File: config.mk
export PLATFORM = ihp-sg13g2
export DESIGN_NAME = exec_stage_buf
export DESIGN_NICKNAME = d
export VERILOG_FILES = /design/src/rtl/exec_pkg.sv /design/src/rtl/exec_alu.sv /design/src/rtl/exec_stage_buf.sv
export SDC_FILE = /design/constraint.sdc
export NUM_CORES = 1
export LEC_CHECK = 0
export ABC_CLOCK_PERIOD_IN_PS = 4200
export BUFFER_PORTS_ARGS = -buffer_cell sg13g2_buf_1
export CORE_AREA = 30 30 407 410
export DETAILED_ROUTE_END_ITERATION = 8
export DIE_AREA = 0 0 437 440
export PLACE_DENSITY_LB_ADDON = 0.2
export SYNTH_ARGS = -nofsm -noshare
export SYNTH_HDL_FRONTEND = slang
export SYNTH_HIERARCHICAL = 1
export SYNTH_SLANG_ARGS = --single-unit
export TNS_END_PERCENT = 20
File: constraint.sdc
create_clock -name clk -period 4.2 [get_ports clk]
set_input_delay 0.84 -clock clk [delete_from_list [all_inputs] [get_ports clk]]
set_output_delay 0.84 -clock clk [all_outputs]
set_load 0.01 [all_outputs]
File: src/rtl/exec_pkg.sv
// Shared definitions for the clocked execute stage: ALU opcodes, channel
// field layout helpers, handshake FSM states and the result-entry tail.
package exec_pkg;

  // ALU control codes; the legacy 3-bit codes are these with MSB clear
  localparam logic [3:0] ALU_AND  = 4'b0000;
  localparam logic [3:0] ALU_OR   = 4'b0001;
  localparam logic [3:0] ALU_ADD  = 4'b0010;
  localparam logic [3:0] ALU_XOR  = 4'b0011;
  localparam logic [3:0] ALU_NOR  = 4'b0100;
  localparam logic [3:0] ALU_SLL  = 4'b0101;
  localparam logic [3:0] ALU_SUB  = 4'b0110;
  localparam logic [3:0] ALU_SLT  = 4'b0111;
  localparam logic [3:0] ALU_SLTU = 4'b1000;
  localparam logic [3:0] ALU_SRL  = 4'b1001;
  localparam logic [3:0] ALU_SRA  = 4'b1010;
  localparam logic [3:0] ALU_LUI  = 4'b1011;

  typedef enum logic [1:0] {
    IN_IDLE = 2'd0,
    IN_REQ  = 2'd1,
    IN_RTZ  = 2'd2
  } inState_e;

  typedef enum logic [1:0] {
    OUT_IDLE = 2'd0,
    OUT_REQ  = 2'd1,
    OUT_RTZ  = 2'd2
  } outState_e;

  // Low five bits of every result entry (and of the e2m bus)
  typedef struct packed {
    logic regWrite;
    logic memtoReg;
    logic memWrite;
    logic zero;
    logic ovf;
  } resFlags_t;

  // d2e = {SrcA,SrcB,Rs,Rt,Rd,SignImm,RegWrite,MemtoReg,MemWrite,ALUCtrl,ALUSrc,RegDst}
  function automatic int d2eWidth(int xlen, int rw, int opw);
    return 3*xlen + 3*rw + opw + 5;
  endfunction

  function automatic int d2eCtrlOff(int opw);     return 2;                        endfunction
  function automatic int d2eMemWriteOff(int opw); return opw + 2;                  endfunction
  function automatic int d2eMemtoRegOff(int opw); return opw + 3;                  endfunction
  function automatic int d2eRegWriteOff(int opw); return opw + 4;                  endfunction
  function automatic int d2eImmOff(int opw);      return opw + 5;                  endfunction
  function automatic int d2eRdOff(int xlen, int opw);
    return opw + 5 + xlen;
  endfunction
  function automatic int d2eRtOff(int xlen, int rw, int opw);
    return opw + 5 + xlen + rw;
  endfunction
  function automatic int d2eRsOff(int xlen, int rw, int opw);
    return opw + 5 + xlen + 2*rw;
  endfunction
  function automatic int d2eSrcBOff(int xlen, int rw, int opw);
    return opw + 5 + xlen + 3*rw;
  endfunction
  function automatic int d2eSrcAOff(int xlen, int rw, int opw);
    return opw + 5 + 2*xlen + 3*rw;
  endfunction

  // e2m = {ALUOut,WriteData,WriteReg,RegWrite,MemtoReg,MemWrite,Zero,Ovf}
  function automatic int e2mWidth(int xlen, int rw);
    return 2*xlen + rw + 5;
  endfunction

endpackage

File: src/rtl/exec_alu.sv
// Combinational extended ALU: logic ops, add/sub with signed overflow,
// signed/unsigned compare, shifts and load-upper-immediate.
module exec_alu
  import exec_pkg::*;
#(
  parameter int XLEN = 32,
  parameter int OPW  = 4
) (
  input  logic [XLEN-1:0] a_i,
  input  logic [XLEN-1:0] b_i,
  input  logic [OPW-1:0]  op_i,
  output logic [XLEN-1:0] aluOut_o,
  output logic            zero_o,
  output logic            ovf_o
);

  localparam int SW = $clog2(XLEN);

  logic [SW-1:0]   shamt;
  logic [XLEN-1:0] sum;
  logic [XLEN-1:0] diff;

  assign shamt  = b_i[SW-1:0];
  assign sum    = a_i + b_i;
  assign diff   = a_i - b_i;
  assign zero_o = (aluOut_o == '0);

  // Select the result by opcode; overflow only means something for ADD/SUB
  always_comb begin
    aluOut_o = '0;
    ovf_o    = 1'b0;
    case (op_i)
      OPW'(ALU_AND):  aluOut_o = a_i & b_i;
      OPW'(ALU_OR):   aluOut_o = a_i | b_i;
      OPW'(ALU_ADD): begin
        aluOut_o = sum;
        ovf_o    = (a_i[XLEN-1] == b_i[XLEN-1]) && (sum[XLEN-1] != a_i[XLEN-1]);
      end
      OPW'(ALU_XOR):  aluOut_o = a_i ^ b_i;
      OPW'(ALU_NOR):  aluOut_o = ~(a_i | b_i);
      OPW'(ALU_SLL):  aluOut_o = a_i << shamt;
      OPW'(ALU_SUB): begin
        aluOut_o = diff;
        ovf_o    = (a_i[XLEN-1] != b_i[XLEN-1]) && (diff[XLEN-1] != a_i[XLEN-1]);
      end
      OPW'(ALU_SLT):  aluOut_o = {{(XLEN-1){1'b0}}, ($signed(a_i) < $signed(b_i))};
      OPW'(ALU_SLTU): aluOut_o = {{(XLEN-1){1'b0}}, (a_i < b_i)};
      OPW'(ALU_SRL):  aluOut_o = a_i >> shamt;
      OPW'(ALU_SRA):  aluOut_o = $unsigned($signed(a_i) >>> shamt);
      OPW'(ALU_LUI):  aluOut_o = b_i << (XLEN/2);
      default:        aluOut_o = '0;
    endcase
  end

endmodule

File: src/rtl/exec_stage_buf.sv
// Clocked execute stage: pulls operands over four-phase d2e, runs the ALU,
// queues results in a DEPTH-entry FIFO and pushes them over four-phase e2m.
module exec_stage_buf
  import exec_pkg::*;
#(
  parameter int XLEN  = 32,
  parameter int RW    = 5,
  parameter int DEPTH = 4,
  parameter int OPW   = 4
) (
  input  logic                               clk,
  input  logic                               Z_R,
  output logic                               d2e_R,
  input  logic                               d2e_A,
  input  logic [d2eWidth(XLEN, RW, OPW)-1:0] d2e,
  output logic                               e2m_R,
  input  logic                               e2m_A,
  output logic [e2mWidth(XLEN, RW)-1:0]      e2m,
  output logic [$clog2(DEPTH+1)-1:0]         count
);

  localparam int E2MW = e2mWidth(XLEN, RW);
  localparam int CW   = $clog2(DEPTH+1);
  localparam int PW   = (DEPTH > 1) ? $clog2(DEPTH) : 1;
  localparam int MEMN = 1 << PW;

  // Operand fields
  logic [XLEN-1:0] srcA, srcB, signImm, bPrime, aluOut;
  logic [RW-1:0]   rt, rd, writeReg;
  logic [OPW-1:0]  aluCtrl;
  logic            aluSrc, regDst, zero, ovf;
  logic            unusedRs;
  resFlags_t       flags;
  logic [E2MW-1:0] entry;

  assign srcA     = d2e[d2eSrcAOff(XLEN, RW, OPW) +: XLEN];
  assign srcB     = d2e[d2eSrcBOff(XLEN, RW, OPW) +: XLEN];
  assign rt       = d2e[d2eRtOff(XLEN, RW, OPW) +: RW];
  assign rd       = d2e[d2eRdOff(XLEN, OPW) +: RW];
  assign signImm  = d2e[d2eImmOff(OPW) +: XLEN];
  assign aluCtrl  = d2e[d2eCtrlOff(OPW) +: OPW];
  assign aluSrc   = d2e[1];
  assign regDst   = d2e[0];
  assign unusedRs = ^d2e[d2eRsOff(XLEN, RW, OPW) +: RW];

  assign bPrime   = aluSrc ? signImm : srcB;
  assign writeReg = regDst ? rd : rt;

  exec_alu #(.XLEN(XLEN), .OPW(OPW)) uAlu (
    .a_i      (srcA),
    .b_i      (bPrime),
    .op_i     (aluCtrl),
    .aluOut_o (aluOut),
    .zero_o   (zero),
    .ovf_o    (ovf)
  );

  assign flags = '{regWrite: d2e[d2eRegWriteOff(OPW)],
                   memtoReg: d2e[d2eMemtoRegOff(OPW)],
                   memWrite: d2e[d2eMemWriteOff(OPW)],
                   zero:     zero,
                   ovf:      ovf};
  assign entry = {aluOut, srcB, writeReg, flags};

  // Buffer state
  inState_e        inState_q;
  outState_e       outState_q;
  logic            d2eR_q, e2mR_q;
  logic [E2MW-1:0] e2m_q;
  logic [E2MW-1:0] mem_q [MEMN];
  logic [PW-1:0]   wrPtr_q, wrPtr_d, rdPtr_q, rdPtr_d;
  logic [CW-1:0]   count_q, count_d;
  logic            push, pop, haveRoom;

  function automatic logic [PW-1:0] bump(input logic [PW-1:0] p);
    return (p == PW'(DEPTH-1)) ? '0 : p + PW'(1);
  endfunction

  assign push     = (inState_q == IN_REQ) && d2e_A;
  assign pop      = (outState_q == OUT_REQ) && e2m_A;
  // A pop in the same cycle frees a slot, so it counts as room
  assign haveRoom = (count_q < CW'(DEPTH)) || pop;

  // Next occupancy and pointers; push and pop together leave count alone
  always_comb begin
    count_d = count_q;
    wrPtr_d = wrPtr_q;
    rdPtr_d = rdPtr_q;
    if (push && !pop) count_d = count_q + CW'(1);
    if (!push && pop) count_d = count_q - CW'(1);
    if (push) wrPtr_d = bump(wrPtr_q);
    if (pop)  rdPtr_d = bump(rdPtr_q);
  end

  // Occupancy and pointer registers; reset flushes the buffer
  always_ff @(posedge clk) begin
    if (Z_R) begin
      count_q <= '0;
      wrPtr_q <= '0;
      rdPtr_q <= '0;
    end else begin
      count_q <= count_d;
      wrPtr_q <= wrPtr_d;
      rdPtr_q <= rdPtr_d;
    end
  end

  // Capture the computed result into the slot at the write pointer
  always_ff @(posedge clk) begin
    if (!Z_R && push) mem_q[wrPtr_q] <= entry;
  end

  // Input side: request only with room and the producer back at zero
  always_ff @(posedge clk) begin
    if (Z_R) begin
      inState_q <= IN_IDLE;
      d2eR_q    <= 1'b0;
    end else begin
      case (inState_q)
        IN_IDLE: if (haveRoom && !d2e_A) begin
          inState_q <= IN_REQ;
          d2eR_q    <= 1'b1;
        end
        IN_REQ: if (d2e_A) begin
          inState_q <= IN_RTZ;
          d2eR_q    <= 1'b0;
        end
        IN_RTZ: if (!d2e_A) inState_q <= IN_IDLE;
        default: begin
          inState_q <= IN_IDLE;
          d2eR_q    <= 1'b0;
        end
      endcase
    end
  end

  // Output side: load the head entry when offering, pop on acknowledge
  always_ff @(posedge clk) begin
    if (Z_R) begin
      outState_q <= OUT_IDLE;
      e2mR_q     <= 1'b0;
      e2m_q      <= '0;
    end else begin
      case (outState_q)
        OUT_IDLE: if ((count_q != '0) && !e2m_A) begin
          outState_q <= OUT_REQ;
          e2mR_q     <= 1'b1;
          e2m_q      <= mem_q[rdPtr_q];
        end
        OUT_REQ: if (e2m_A) begin
          outState_q <= OUT_RTZ;
          e2mR_q     <= 1'b0;
        end
        OUT_RTZ: if (!e2m_A) outState_q <= OUT_IDLE;
        default: begin
          outState_q <= OUT_IDLE;
          e2mR_q     <= 1'b0;
        end
      endcase
    end
  end

  assign d2e_R = d2eR_q;
  assign e2m_R = e2mR_q;
  assign e2m   = e2m_q;
  assign count = count_q;

endmodule

# --- Yosys cells after proc, flatten, opt, wreduce, memory -nomap -nowiden ---
# Memories as Yosys holds them, arrays and structs flattened. A register that Yosys moved wholly into a read port is not among the register bits.
# Cells that the tools add are included.
op_classes:
  n_addsub: 6
  n_lt_le_gt_ge: 3
  eq_ne: 27
  n_shift: 3
  mux: 24
  bitwise_logic: 6
  reduce_logical: 26
op_table:
  columns: ["op", "count"]
  rows:
  - ["case mux 32 bit (12 select lines)", 1]
  - ["< comparator 32 bit", 2]
  - ["adder 32 bit", 1]
  - ["AND 32 bit", 1]
  - ["zero test 32 bit", 1]
  - ["2-to-1 mux 32 bit", 1]
  - ["NOT 32 bit", 1]
  - ["OR 32 bit", 1]
  - ["left shift 32 x 5 -> 32 bit", 1]
  - [">> shifter 32 x 5 -> 32 bit", 1]
  - [">>> shifter 32 x 5 -> 32 bit", 1]
  - ["subtractor 32 bit", 1]
  - ["bitwise XOR 32 bit", 1]
  - ["equality test 4 x 3 -> 1 bit (second input constant)", 4]
  - ["equality test 4 bit (second input constant)", 4]
  - ["2-to-1 mux 2 bit", 8]
  - ["!= test 2 bit (second input constant)", 6]
  - ["case mux 2 bit (3 select lines)", 2]
  - ["AND reduction 3 bit", 4]
  - ["logical AND 1 bit", 9]
  - ["equality test 2 bit (second input constant)", 4]
  - ["equality test 4 x 2 -> 1 bit (second input constant)", 2]
  - ["2-to-1 mux 1 bit", 6]
  - ["2-to-1 mux 3 bit", 2]
  - ["19 further kinds", 30]
word_totals:
  regBits: 13
  mem_bits_rw: 296
  in_bits: 124
  out_inout_bits: 79
  wordCells: 103
  n_memories: 1
memory_table:
  columns: ["name", "depth", "word_bits", "read_ports", "rd_ports_with_merged_regs", "write_ports", "line", "rtl"]
  rows:
  - ["mem_q", 4, 74, 1, 1, 1, "exec_stage_buf.sv:70", "logic [E2MW-1:0] mem_q [MEMN];"]

# --- Depth between registers and ports, before layout ---
# Gate-level depths: netlist (run 1).
logic_depth:
  ltp_word: 6
  depth_mapped: 23
  mapped_depth_nobuf: 16

# --- Hierarchy ---
# The synthesis (run 1) kept the hierarchy.
modules_own_cells:
  columns: ["module", "n_inst", "cells_each", "area_per_inst_um2", "seq_area_each_um2"]
  rows:
  - ["exec_stage_buf", 1, 1189, 31869.9, 18762.7]
  - ["exec_alu", 1, 1618, 17383.8, 0.0]

# --- Worst setup path before layout (run 1) ---
# No wires, ideal clock.
synth_timing:
  path_type: "in2reg"
  start: "in d2e[1]"
  end: "mem mem_q[0][1] (netlist name)"
  setup_ns: 0.118
  t_arrival_ns: 3.688
  t_required_ns: 4.082
  slack_ns: 0.394
  path_stages: 20
  path_buffers: 6
  path_cell_list: "buf_1 -> buf_1 -> mux2_1 -> buf_8 -> buf_4 -> buf_2 -> buf_2 -> mux4_1 -> mux4_1 -> a22oi_1 -> and3_1 -> nand4_1 -> or2_1 -> nor4_1 -> nand3b_1 -> nor4_1 -> nand3b_1 -> nor4_2 -> and3_1 -> mux2_1"
synth_between:
  elab_cells_between_ends: 14
  classes_between: "add/sub (2); order compare (2); shift (3); mux (2); bitwise (4); reduce/logical (1)"
synth_rtl:
  columns: ["element", "line", "rtl"]
  rows:
  - ["from (decl)", "exec_stage_buf.sv:15", "input logic [d2eWidth(XLEN, RW, OPW)-1:0] d2e,"]
  - ["2-to-1 mux 32 bit *", "exec_stage_buf.sv:46", "assign bPrime = aluSrc ? signImm : srcB;"]
  - ["net bPrime[0]", "exec_stage_buf.sv:28", "logic [XLEN-1:0] srcA, srcB, signImm, bPrime, aluOut;"]
  - ["subtractor 32 bit, or another cell as far along", "exec_alu.sv:25", "assign diff = a_i - b_i;"]
  - ["case mux 32 bit (12 select lines) *", "exec_alu.sv:32", "case (op_i)"]
  - ["net aluOut[6]", "exec_stage_buf.sv:28", null]
  - ["zero test 32 bit *", "exec_alu.sv:26", "assign zero_o = (aluOut_o == '0);"]
  - ["net zero", "exec_stage_buf.sv:31", "logic aluSrc, regDst, zero, ovf;"]
  - ["to (decl)", "exec_stage_buf.sv:70", null]
# Mark *: on every way through the listed nets, which the timed path passes. The rest lies on a longest branch.

# --- Worst setup path after layout (run 1) ---
# Same ends and word-level chain as after synthesis.

==> out/qor.txt, run 1 <==
Status: finished clean
Fin crit period: 3.98 ns
Critical path launch point type: primary input
CP max FO: 8
Routed len/inst: 34.7 um
Routed Antenna Nets: 0
Worst R2R End: mem_q[1][37]
Postcts setup bufs: 0
Worst r2r path cells: 5
CTS Sinks: 383
Crit path DAT: 4.15 ns
Total number of vias: 22.7k
Final core utilization: 39.7%
Worst hold margin: 0.291 ns
Final hold violation count: 0
Clock skew: 0.0143 ns
Nets@finish: 3756
Syn avg cell area: 17.5 um2
Fill cells: 8916
Tcrit/Tclk final: 94.7%
First drt pass iteration count: 5
Layout area overhead: 14.8%
Routed wire length: 126 mm
Simple-gate share of the synthesized area: 16.0%
Netlist Area Pre-Place: 0.0493 mm2
Pwr/cell area: 189 mW/mm2
Hold_sp: e2m[2]
CP max stage cell: mux2_1
DRT iter0 DRCs: 1267
Fmax: 251 MHz
Synth unique cells: 40
Port-buffer cells: 197
Total congestion overflow: 0
Worst path bufs/invs: 7
DP HPWL: 105 mm
Residual DRC: 0
RSZ-0062 raised after global routing: false
Std cell rows: 100
Main combinational cell family by area after synthesis: multiplexers
Pwr Total: 10.7 mW
Crit-path cells: buf_1 -> buf_4 -> mux2_1 -> buf_2 -> nand3_1 -> nand2_1 -> a221oi_1 -> buf_2 -> nor4_2 -> buf_2 -> o21ai_1 -> buf_2 -> nand3_1 -> and4_1 -> a22oi_1 -> buf_1 -> nor3_1 -> nor3_2 -> or3_1 -> nand4_1 -> nor4_2 -> and3_1 -> mux2_1
GRT Total Usage: 8.29%
CTS tree: built
Headroom to the max-slew limit: 68.8%
Slew Limit Fails: 0
CP required: 4.38 ns
Vias in the first global route: 23.9k
Syn Inst Count: 2807
Tap Count: 0
Post-synthesis mux area share: 24.6%
Post-CTS Resized: 0
Peak supply drop: 8200 uV
Least-Margin Pin Slew: 0.783 ns
Yosys top cell by area: dfrbpq_1
Max clock buf depth: 3
Clock-pin slew on the worst setup and hold paths: 0.02 ns
Clock latency on the worst-skew pair: 0.29 ns
Worst hold path cell count: 2
Post-synth top area share: 38.1%
Crit end category: register
Endpoints failing setup: 0
Share of layout cells above drive strength 1: 5.65%
Die area: 0.192 mm2
Flops & latches, synth: 383
Top area cells in the synthesized netlist: dfrbpq_1 38%, mux2_1 14%, mux4_1 10%
Die Span X: 437 um
Number of antenna violations at the first check in global routing: 3
First-pass GRT wire length: 183 mm
Max-cap violations: 0
Sequential share of the synthesized area: 38.1%
Hold EP: e2m[2]
CTS Hold Bufs: 0
Largest net degree at the start of global routing: 9
Total core area: 0.142 mm2
CTS buffer count: 57
Most frequent CP cell: buf_2
H-tree depth: 3
Crit Path Class: primary input to register
Biggest cell delay along the critical path: 0.25 ns
Root buffer cell: buf_16
Avg Vias per Cell: 6.24
Reg-to-reg critical path startpoint: inState_q[0]
Die H: 440 um
Min-Delay Path Class: register to register
I/O pin count: 203
Synth Warn #: 4
R2r setup slk: 2.29 ns
XOR/XNOR Fraction of Synth Area: 1.77%
Compound-Gate Fraction of Synth Area: 11.1%
Initial Util: 34.6%
CP top delay family: simple AND/OR/NAND/NOR gates
Max-fanout violation count: 0
Lkg Pwr: 5620 nW
GP Congestion: 0.534
## sequential cells by signal, summed over array words and instances (netlist names)
name / flops
outState_q: 2
d2e_R: 1
mem_q: 296
wrPtr_q: 2
e2m: 74
inState_q: 2
rdPtr_q: 2
e2m_R: 1
count: 3
## power breakdown
group | switching (mW) | internal (mW)
Clock | 1.09 | 1.97
Combinational | 1.00 | 0.938
Sequential | 0.152 | 5.54
Total | 2.24 | 8.45
## logic make-up after synthesis
kind of cell           count (synthesis)
AO/OA/AOI/OAI                        537
XOR/XNOR                              60
buffers and inverters                391
flip-flops                           383
multiplexers                         520
other                                  1
AND/OR/NAND/NOR                      915
## layout by cell type, fill, tap and decap left out, drive strengths merged, types with 27 or more instances in the layout
cell,instances
buf,777
mux2,385
dfrbpq,383
tiehi,383
nand2,321
a21oi,258
nor2,191
o21ai,155
mux4,135
nand3,61
inv,56
and2,55
nand2b,53
nor3,52
a221oi,50
nor2b,48
a22oi,47
xnor2,43
nand4,32
a21o,27
nor4,27
## how the worst max path moves through the flow
stage	from	endpoint	slack [ns]	cells past startpoint
global placement	d2e[1]	mem_q[3][1]	-0.05	23
detailed placement	d2e[1]	mem_q[0][1]	-0.09	21
finish	d2e[1]	mem_q[0][1]	0.22	23
CTS	d2e[1]	mem_q[0][1]	0.23	23
global route	d2e[1]	mem_q[0][1]	0.01	23
floorplan	d2e[1]	mem_q[0][1]	0.39	20
## metal layers
layer,wire [um],part of all wire [%],track usage [%]
Metal5,103,0.082,0
Metal3,60500,48,14.5
Metal4,3740,3.0,0.0429
Metal2,61900,49,19.0
## cell usage after synthesis, drive strengths merged
cell and number:
mux2 385, dfrbpq 383, buf 336, nand2 321, a21oi 258, nor2 191, o21ai 155, mux4 135
nand3 61, and2 55, inv 55, nand2b 53, nor3 52, a221oi 50, nor2b 48, a22oi 47
xnor2 43, nand4 32, a21o 27, nor4 27, or2 23, xor2 17, or4 14, nand3b 12
and3 11, or3 11, and4 4, tiehi 1
## worst reg2reg max path, stage by stage, from the launching register on
cell      delay [ns]
dfrbpq_1        0.25
nand2_1         0.12
nor4_2          0.62
buf_2           0.31
buf_1           0.28
mux2_1          0.22
## through the flow
stage	instances	cell area (um2)	setup slack (ns)	setup TNS, ns
after floorplan	3189	52000	0.394	0
after global placement	3573	53900	-0.0521	-0.206
after detailed placement	3573	53900	-0.0903	-0.342
after CTS	3631	56500	0.232	0
after global routing	3631	56500	0.0103	0
final	3632	56500	0.224	0
## area by class of cell
| class | instances | area (um2) | share of cell area, % |
|---|---|---|---|
| repair buffers | 720 | 5730 | 10.1 |
| diodes | 1 | 5.44 | 0.00963 |
| tie cells | 383 | 2780 | 4.92 |
| flip-flops and latches | 383 | 18800 | 33.2 |
| multi-input cells | 2032 | 26300 | 46.6 |
| clock inverters | 1 | 5.44 | 0.00963 |
| inverters | 55 | 301 | 0.533 |
| clock buffers | 57 | 2590 | 4.57 |
Power figures use the tool's default switching activity.
==> run 2: changes to the inputs <==
--- a/config.mk
+++ b/config.mk
@@ -8,11 +8,11 @@
 export ABC_CLOCK_PERIOD_IN_PS = 4200
 export BUFFER_PORTS_ARGS = -buffer_cell sg13g2_buf_1
 export CORE_AREA = 30 30 407 410
+export CTS_BUF_LIST = sg13g2_buf_16
 export DETAILED_ROUTE_END_ITERATION = 8
 export DIE_AREA = 0 0 437 440
 export PLACE_DENSITY_LB_ADDON = 0.2
 export SYNTH_ARGS = -nofsm -noshare
 export SYNTH_HDL_FRONTEND = slang
-export SYNTH_HIERARCHICAL = 1
 export SYNTH_SLANG_ARGS = --single-unit
 export TNS_END_PERCENT = 20
==> out/qor.txt, run 2 <==
Status: finished clean
Yosys top cell by area: dfrbpq_1
CTS Hold Bufs: 0
Tap Count: 0
Internal: 8.39 mW
Std cell rows: 100
Most common cell after layout, fill and taps aside: buf_1
Most used DFF post-synth: dfrbpq_1
Nets@finish: 4215
Initial Util: 34.7%
CTS buffer count: 57
CTS Sinks: 383
Clock power share: 28.4%
Worst path bufs/invs: 7
Slew Limit Fails: 0
DP Worst Slack: -0.495 ns
Sw Pwr: 2.33 mW
Critical path launch point type: primary input
Number of antenna violations at the first check in global routing: 1
Post-synth top area share: 38.0%
First-pass GRT wire length: 203 mm
Routed len/inst: 34.2 um
Final hold violation count: 0
Layout area overhead: 18.7%
Post-synthesis mux area share: 19.6%
Flops & latches, synth: 383
Max clock buf depth: 3
XOR/XNOR Fraction of Synth Area: 1.62%
Largest Register: mem_q
Peak supply drop: 4910 uV
Worst r2r path cells: 7
Residual DRC: 0
Worst Slack Setup Final: 0.128 ns
Synth unique cells: 37
Biggest cell delay along the critical path: 0.24 ns
Min-Delay Path Class: register to register
CP required: 4.38 ns
Share of layout cells above drive strength 1: 4.72%
Largest net degree at the start of global routing: 9
Clock-pin slew on the worst setup and hold paths: 0.02 ns
CP max stage cell: and4_1
Sw frac: 21.7%
Routed wire length: 140 mm
GRT Total Usage: 9.17%
Crit end category: register
H-tree depth: 3
Clock latency on the worst-skew pair: 0.30 ns
Routed Antenna Nets: 0
Clock skew: 0.0149 ns
Netlist Area Pre-Place: 0.0494 mm2
R2r setup slk: 1.89 ns
Metal4 WL: 6.48 mm
Fmax: 246 MHz
CTS tree: built
I/O pin count: 203
Avg Vias per Cell: 6.30
Port-buffer cells: 197
DR WL Metal3: 64.8 mm
Worst R2R End: mem_q[1][13]
Pwr/cell area: 183 mW/mm2
DRT iter0 DRCs: 1497
Root buffer cell: buf_16
Cell area after layout: 0.0586 mm2
Die H: 440 um
Max FFs per register: 296
Max-fanout violation count: 0
Main combinational cell family by area after synthesis: multiplexers
Fin crit period: 4.07 ns
Crit path depth: 23
RSZ-0062 raised after global routing: false
Critical path startpoint: d2e[1]
Vias in the first global route: 26.4k
Sequential share of the synthesized area: 38.0%
Synth Warn #: 1
Wire length on Metal2: 67.8 mm
Max-cap violations: 0
Headroom to the max-slew limit: 61.3%
Comb pwr share: 19.2%
DP Area: 0.0560 mm2
Pwr Total: 10.7 mW
Syn Inst Count: 3141
Top area cells in the synthesized netlist: dfrbpq_1 38%, mux2_1 12%, mux4_1 7.8%
CP max FO: 8
Endpoints failing setup: 0
Sequential share of power: 52.4%
First drt pass iteration count: 5
Compound-Gate Fraction of Synth Area: 14.7%
Lkg Pwr: 5470 nW
Total congestion overflow: 0
Die area: 0.192 mm2
Syn avg cell area: 15.7 um2
Tcrit/Tclk final: 96.9%
Fill cells: 9004
DP HPWL: 117 mm
Simple-gate share of the synthesized area: 18.4%
CP top delay family: simple AND/OR/NAND/NOR gates
Reg-to-reg critical path startpoint: inState_q[0]
Crit-path cells: buf_2 -> buf_8 -> mux2_1 -> buf_8 -> buf_16 -> buf_2 -> buf_4 -> mux2_1 -> mux4_1 -> buf_1 -> nor2_1 -> nor3_1 -> o21ai_1 -> nand4_1 -> or2_1 -> nor4_1 -> and4_1 -> and4_1 -> nand4_1 -> nor4_1 -> and4_1 -> and4_2 -> mux2_1
Total core area: 0.142 mm2
Synth top cells by count: 383 x dfrbpq_1, 371 x nand2_1, 340 x a21oi_1
Most numerous cell in the Yosys netlist: dfrbpq_1
Least-Margin Pin Slew: 0.971 ns
Most frequent cells in the layout: 806 x buf_1, 383 x dfrbpq_1, 383 x tiehi
GP Congestion: 0.555
Die Span X: 437 um
Setup crit end: mem_q[0][1]
Crit Path Class: primary input to register
Total number of vias: 25.8k
Ant. Diodes: 0
Crit path DAT: 4.25 ns
-- run 2: what timing repair did --
item,in CTS,in global routing
setup buffers,0,1
endpoints found under the setup margin,4,5
gates resized for setup,2,5
pin swaps,0,1
-- run 2: layout make-up --
cell class	count	area [um2]	share of cell area [%]
clock buffer	57	2590	4.41
clock inverter	1	5.44	0.00928
timing repair buffer	920	7380	12.6
tie	383	2780	4.74
multi-input combinational	2288	26800	45.7
inverter	58	316	0.538
sequential	383	18800	32.0
-- run 2: metrics by stage --
stage               hold WS (ns)  setup TNS [ns]  util, %  instances
floorplan                  0.262               0        -       3523
global placement           0.272          -0.688     39.4       4029
detailed placement         0.276           -2.49     39.4       4031
CTS                        0.283               0     41.2       4089
global route               0.294               0     41.2       4090
finish                     0.280               0     41.2       4090
-- run 2: worst min-delay path by stage --
stage            startpoint           end  cells past startpoint
2_1_floorplan   mem_q[2][0]   mem_q[2][0]                      2
3_3_place_gp   mem_q[2][71]  mem_q[2][71]                      2
3_5_place_dp   mem_q[2][56]  mem_q[2][56]                      2
4_1_cts        mem_q[2][56]  mem_q[2][56]                      2
5_1_grt         mem_q[2][9]   mem_q[2][9]                      2
6_report       mem_q[2][68]  mem_q[2][68]                      2
-- run 2: metal layers --
layer / GRT usage (%) / vias to the layer above / share of wire (%)
Metal2: 21.3 / 12000 / 48
Metal5: 0.100 / - / 0.49
Metal4: 0.204 / 40 / 4.6
Metal1: - / 13000 / -
Metal3: 15.6 / 785 / 46
-- run 2: kinds of logic (layout without fill, tap and decap cells) --
kind of cell,count (synthesis),count (layout)
xor gates and xnor gates,55,55
buffers and inverters,469,1036
other,1,383
and+or+nand+nor,1083,1083
muxes,421,421
AOI/OAI and AO/OA,729,729
DFF,383,383
-- run 2: worst register-to-register path, stage delays in order, from the launching register on --
cell      delay (ns)
dfrbpq_1        0.22
inv_1           0.06
nor2_1          0.09
nand3_1         0.17
nor3_1          0.78
buf_2           0.35
buf_1           0.29
mux2_1          0.23
-- run 2: power groups by stage --
stage / registers, mW / clock network, mW / logic, mW
floorplan: 5.62 / 0 / 1.36
global placement: 5.66 / 0 / 2.02
detailed placement: 5.66 / 0 / 2.03
CTS: 5.62 / 3.08 / 2.05
global route: 5.65 / 3.21 / 2.25
finish: 5.62 / 3.05 / 2.06
==> run 3: changes to the inputs <==
--- a/config.mk
+++ b/config.mk
@@ -7,6 +7,8 @@
 export LEC_CHECK = 0
 export ABC_CLOCK_PERIOD_IN_PS = 4200
 export BUFFER_PORTS_ARGS = -buffer_cell sg13g2_buf_1
+export CELL_PAD_IN_SITES_DETAIL_PLACEMENT = 0
+export CELL_PAD_IN_SITES_GLOBAL_PLACEMENT = 2
 export CORE_AREA = 30 30 407 410
 export CTS_BUF_LIST = sg13g2_buf_16
 export DETAILED_ROUTE_END_ITERATION = 8
==> out/qor.txt, run 3 (synthesized netlist as in run 2, its figures left out) <==
Status: finished clean
Layout area overhead: 18.5%
GRT Total Usage: 9.68%
Clock skew: 0.0102 ns
DP Area: 0.0559 mm2
Worst r2r path cells: 7
First drt pass iteration count: 5
RSZ-0062 raised after global routing: false
Cell area after layout: 0.0585 mm2
Worst R2R End: mem_q[1][39]
Fin crit period: 4.06 ns
Min-Delay Path Class: register to register
Routed len/inst: 36.0 um
Setup TNS Final: 0 ns
Routed Antenna Nets: 0
Nets@finish: 4199
Die area: 0.192 mm2
Max FFs per register: 296
Total number of vias: 25.7k
GP Congestion: 0.552
CP required: 4.37 ns
Final hold violation count: 0
Max clock buf depth: 3
Root buffer cell: buf_16
CTS Hold Bufs: 0
Die H: 440 um
Most frequent cells in the layout: 800 x buf_1, 383 x dfrbpq_1, 383 x tiehi
CTS Sinks: 383
Endpoints failing setup: 0
Critical path launch point type: primary input
Clock latency on the worst-skew pair: 0.30 ns
Share of layout cells above drive strength 1: 4.44%
Max-cap violations: 0
Headroom to the max-slew limit: 59.3%
Slew Limit Fails: 0
Hold EP: mem_q[2][66]
Final core utilization: 41.1%
Lkg Pwr: 5490 nW
Fill cells: 8981
Vias in the first global route: 26.4k
Tap Count: 0
Fmax: 247 MHz
CTS buffer count: 57
Reg-to-reg critical path startpoint: inState_q[0]
Std cell rows: 100
CP max FO: 8
CTS tree: built
Number of antenna violations at the first check in global routing: 2
Least-Margin Pin Slew: 1.02 ns
Largest Register: mem_q
I/O pin count: 203
Routed wire length: 147 mm
Clock-pin slew on the worst setup and hold paths: 0.02 ns
Crit Path Class: primary input to register
Tcrit/Tclk final: 96.6%
Largest net degree at the start of global routing: 9
Die Span X: 437 um
Crit end category: register
Total congestion overflow: 0
First-pass GRT wire length: 213 mm
R2r setup slk: 2.03 ns
Pwr/cell area: 184 mW/mm2
DRT iter0 DRCs: 1576
Port-buffer cells: 197
Max-fanout violation count: 0
Avg Vias per Cell: 6.31
Hold_sp: mem_q[2][66]
Initial Util: 34.7%
H-tree depth: 3
Peak supply drop: 5560 uV
Most common cell after layout, fill and taps aside: buf_1
Residual DRC: 0
Worst hold path cell count: 2
Total core area: 0.142 mm2
Crit path DAT: 4.23 ns
DP HPWL: 124 mm
-- run 3: changes by cell type in the layout (fill, tap and decap cells not counted) --
cell and delta:
nor4_2 -1, and4_1 +1, buf_2 -7, buf_8 +3, buf_1 -6, buf_4 -6, and4_2 -1, antennanp +1
nor4_1 +1
-- run 3: how the worst max path moves through the flow --
stage,endpoint,cells past startpoint,start
global route,mem_q[2][1],23,d2e[1]
floorplan,mem_q[2][1],22,d2e[1]
global placement,mem_q[2][1],23,d2e[1]
finish,mem_q[2][1],22,d2e[1]
detailed placement,mem_q[0][1],23,d2e[1]
CTS,mem_q[2][1],23,d2e[1]
-- run 3: critical path, cell delays in order --
cell and delay (ns):
buf_1 0.10, buf_8 0.12, mux2_1 0.22, buf_1 0.12, buf_1 0.13, buf_1 0.20, buf_1 0.18, nand4_1 0.11
a22oi_1 0.15, o21ai_1 0.21, buf_4 0.13, nor3_2 0.14, nand2_1 0.08, mux2_1 0.13, a221oi_1 0.26, buf_2 0.16
and3_1 0.12, nand4_1 0.10, nor4_1 0.17, and4_1 0.21, and4_1 0.22, mux2_1 0.12
-- run 3: power breakdown --
group / total (mW) / internal [mW] / switching [mW]
Combinational: 2.06 / 0.923 / 1.14
Sequential: 5.62 / 5.49 / 0.137
Clock: 3.05 / 1.97 / 1.08
-- run 3: metrics by stage --
step | total power, mW | hold slack, ns | worst slack (ns) | cells
3_3_place_gp | 7.67 | 0.271 | -0.179 | 4010
6_report | 10.7 | 0.284 | 0.144 | 4075
3_5_place_dp | 7.71 | 0.277 | -0.156 | 4011
4_1_cts | 10.8 | 0.285 | 0.204 | 4069
2_1_floorplan | 6.99 | 0.262 | 0.433 | 3523
5_1_grt | 11.1 | 0.300 | 0.00205 | 4074
-- run 3: what timing repair did --
item | in CTS | in global routing
setup buffers | 0 | 5
gates resized for setup | 0 | 1
endpoints found under the setup margin | 0 | 4
-- run 3: final cells by class --
type	count	area, um2	share of cell area, %
repair buffers	904	7250	12.4
multi-input cells	2288	26800	45.8
tie cells	383	2780	4.75
diodes	1	5.44	0.00930
clock buffers	57	2590	4.42
flip-flops and latches	383	18800	32.1
inverters	58	316	0.540
clock inverters	1	5.44	0.00930
-- run 3: routing by layer --
metal / global-route usage, % / vias up / part of all wire (%) / wire length, um
Metal1: - / 13000 / - / -
Metal4: 0.557 / 12 / 4.4 / 6470
Metal3: 15.6 / 759 / 44 / 64800
Metal5: 0 / - / 0.061 / 90
Metal2: 23.3 / 12000 / 51 / 75200
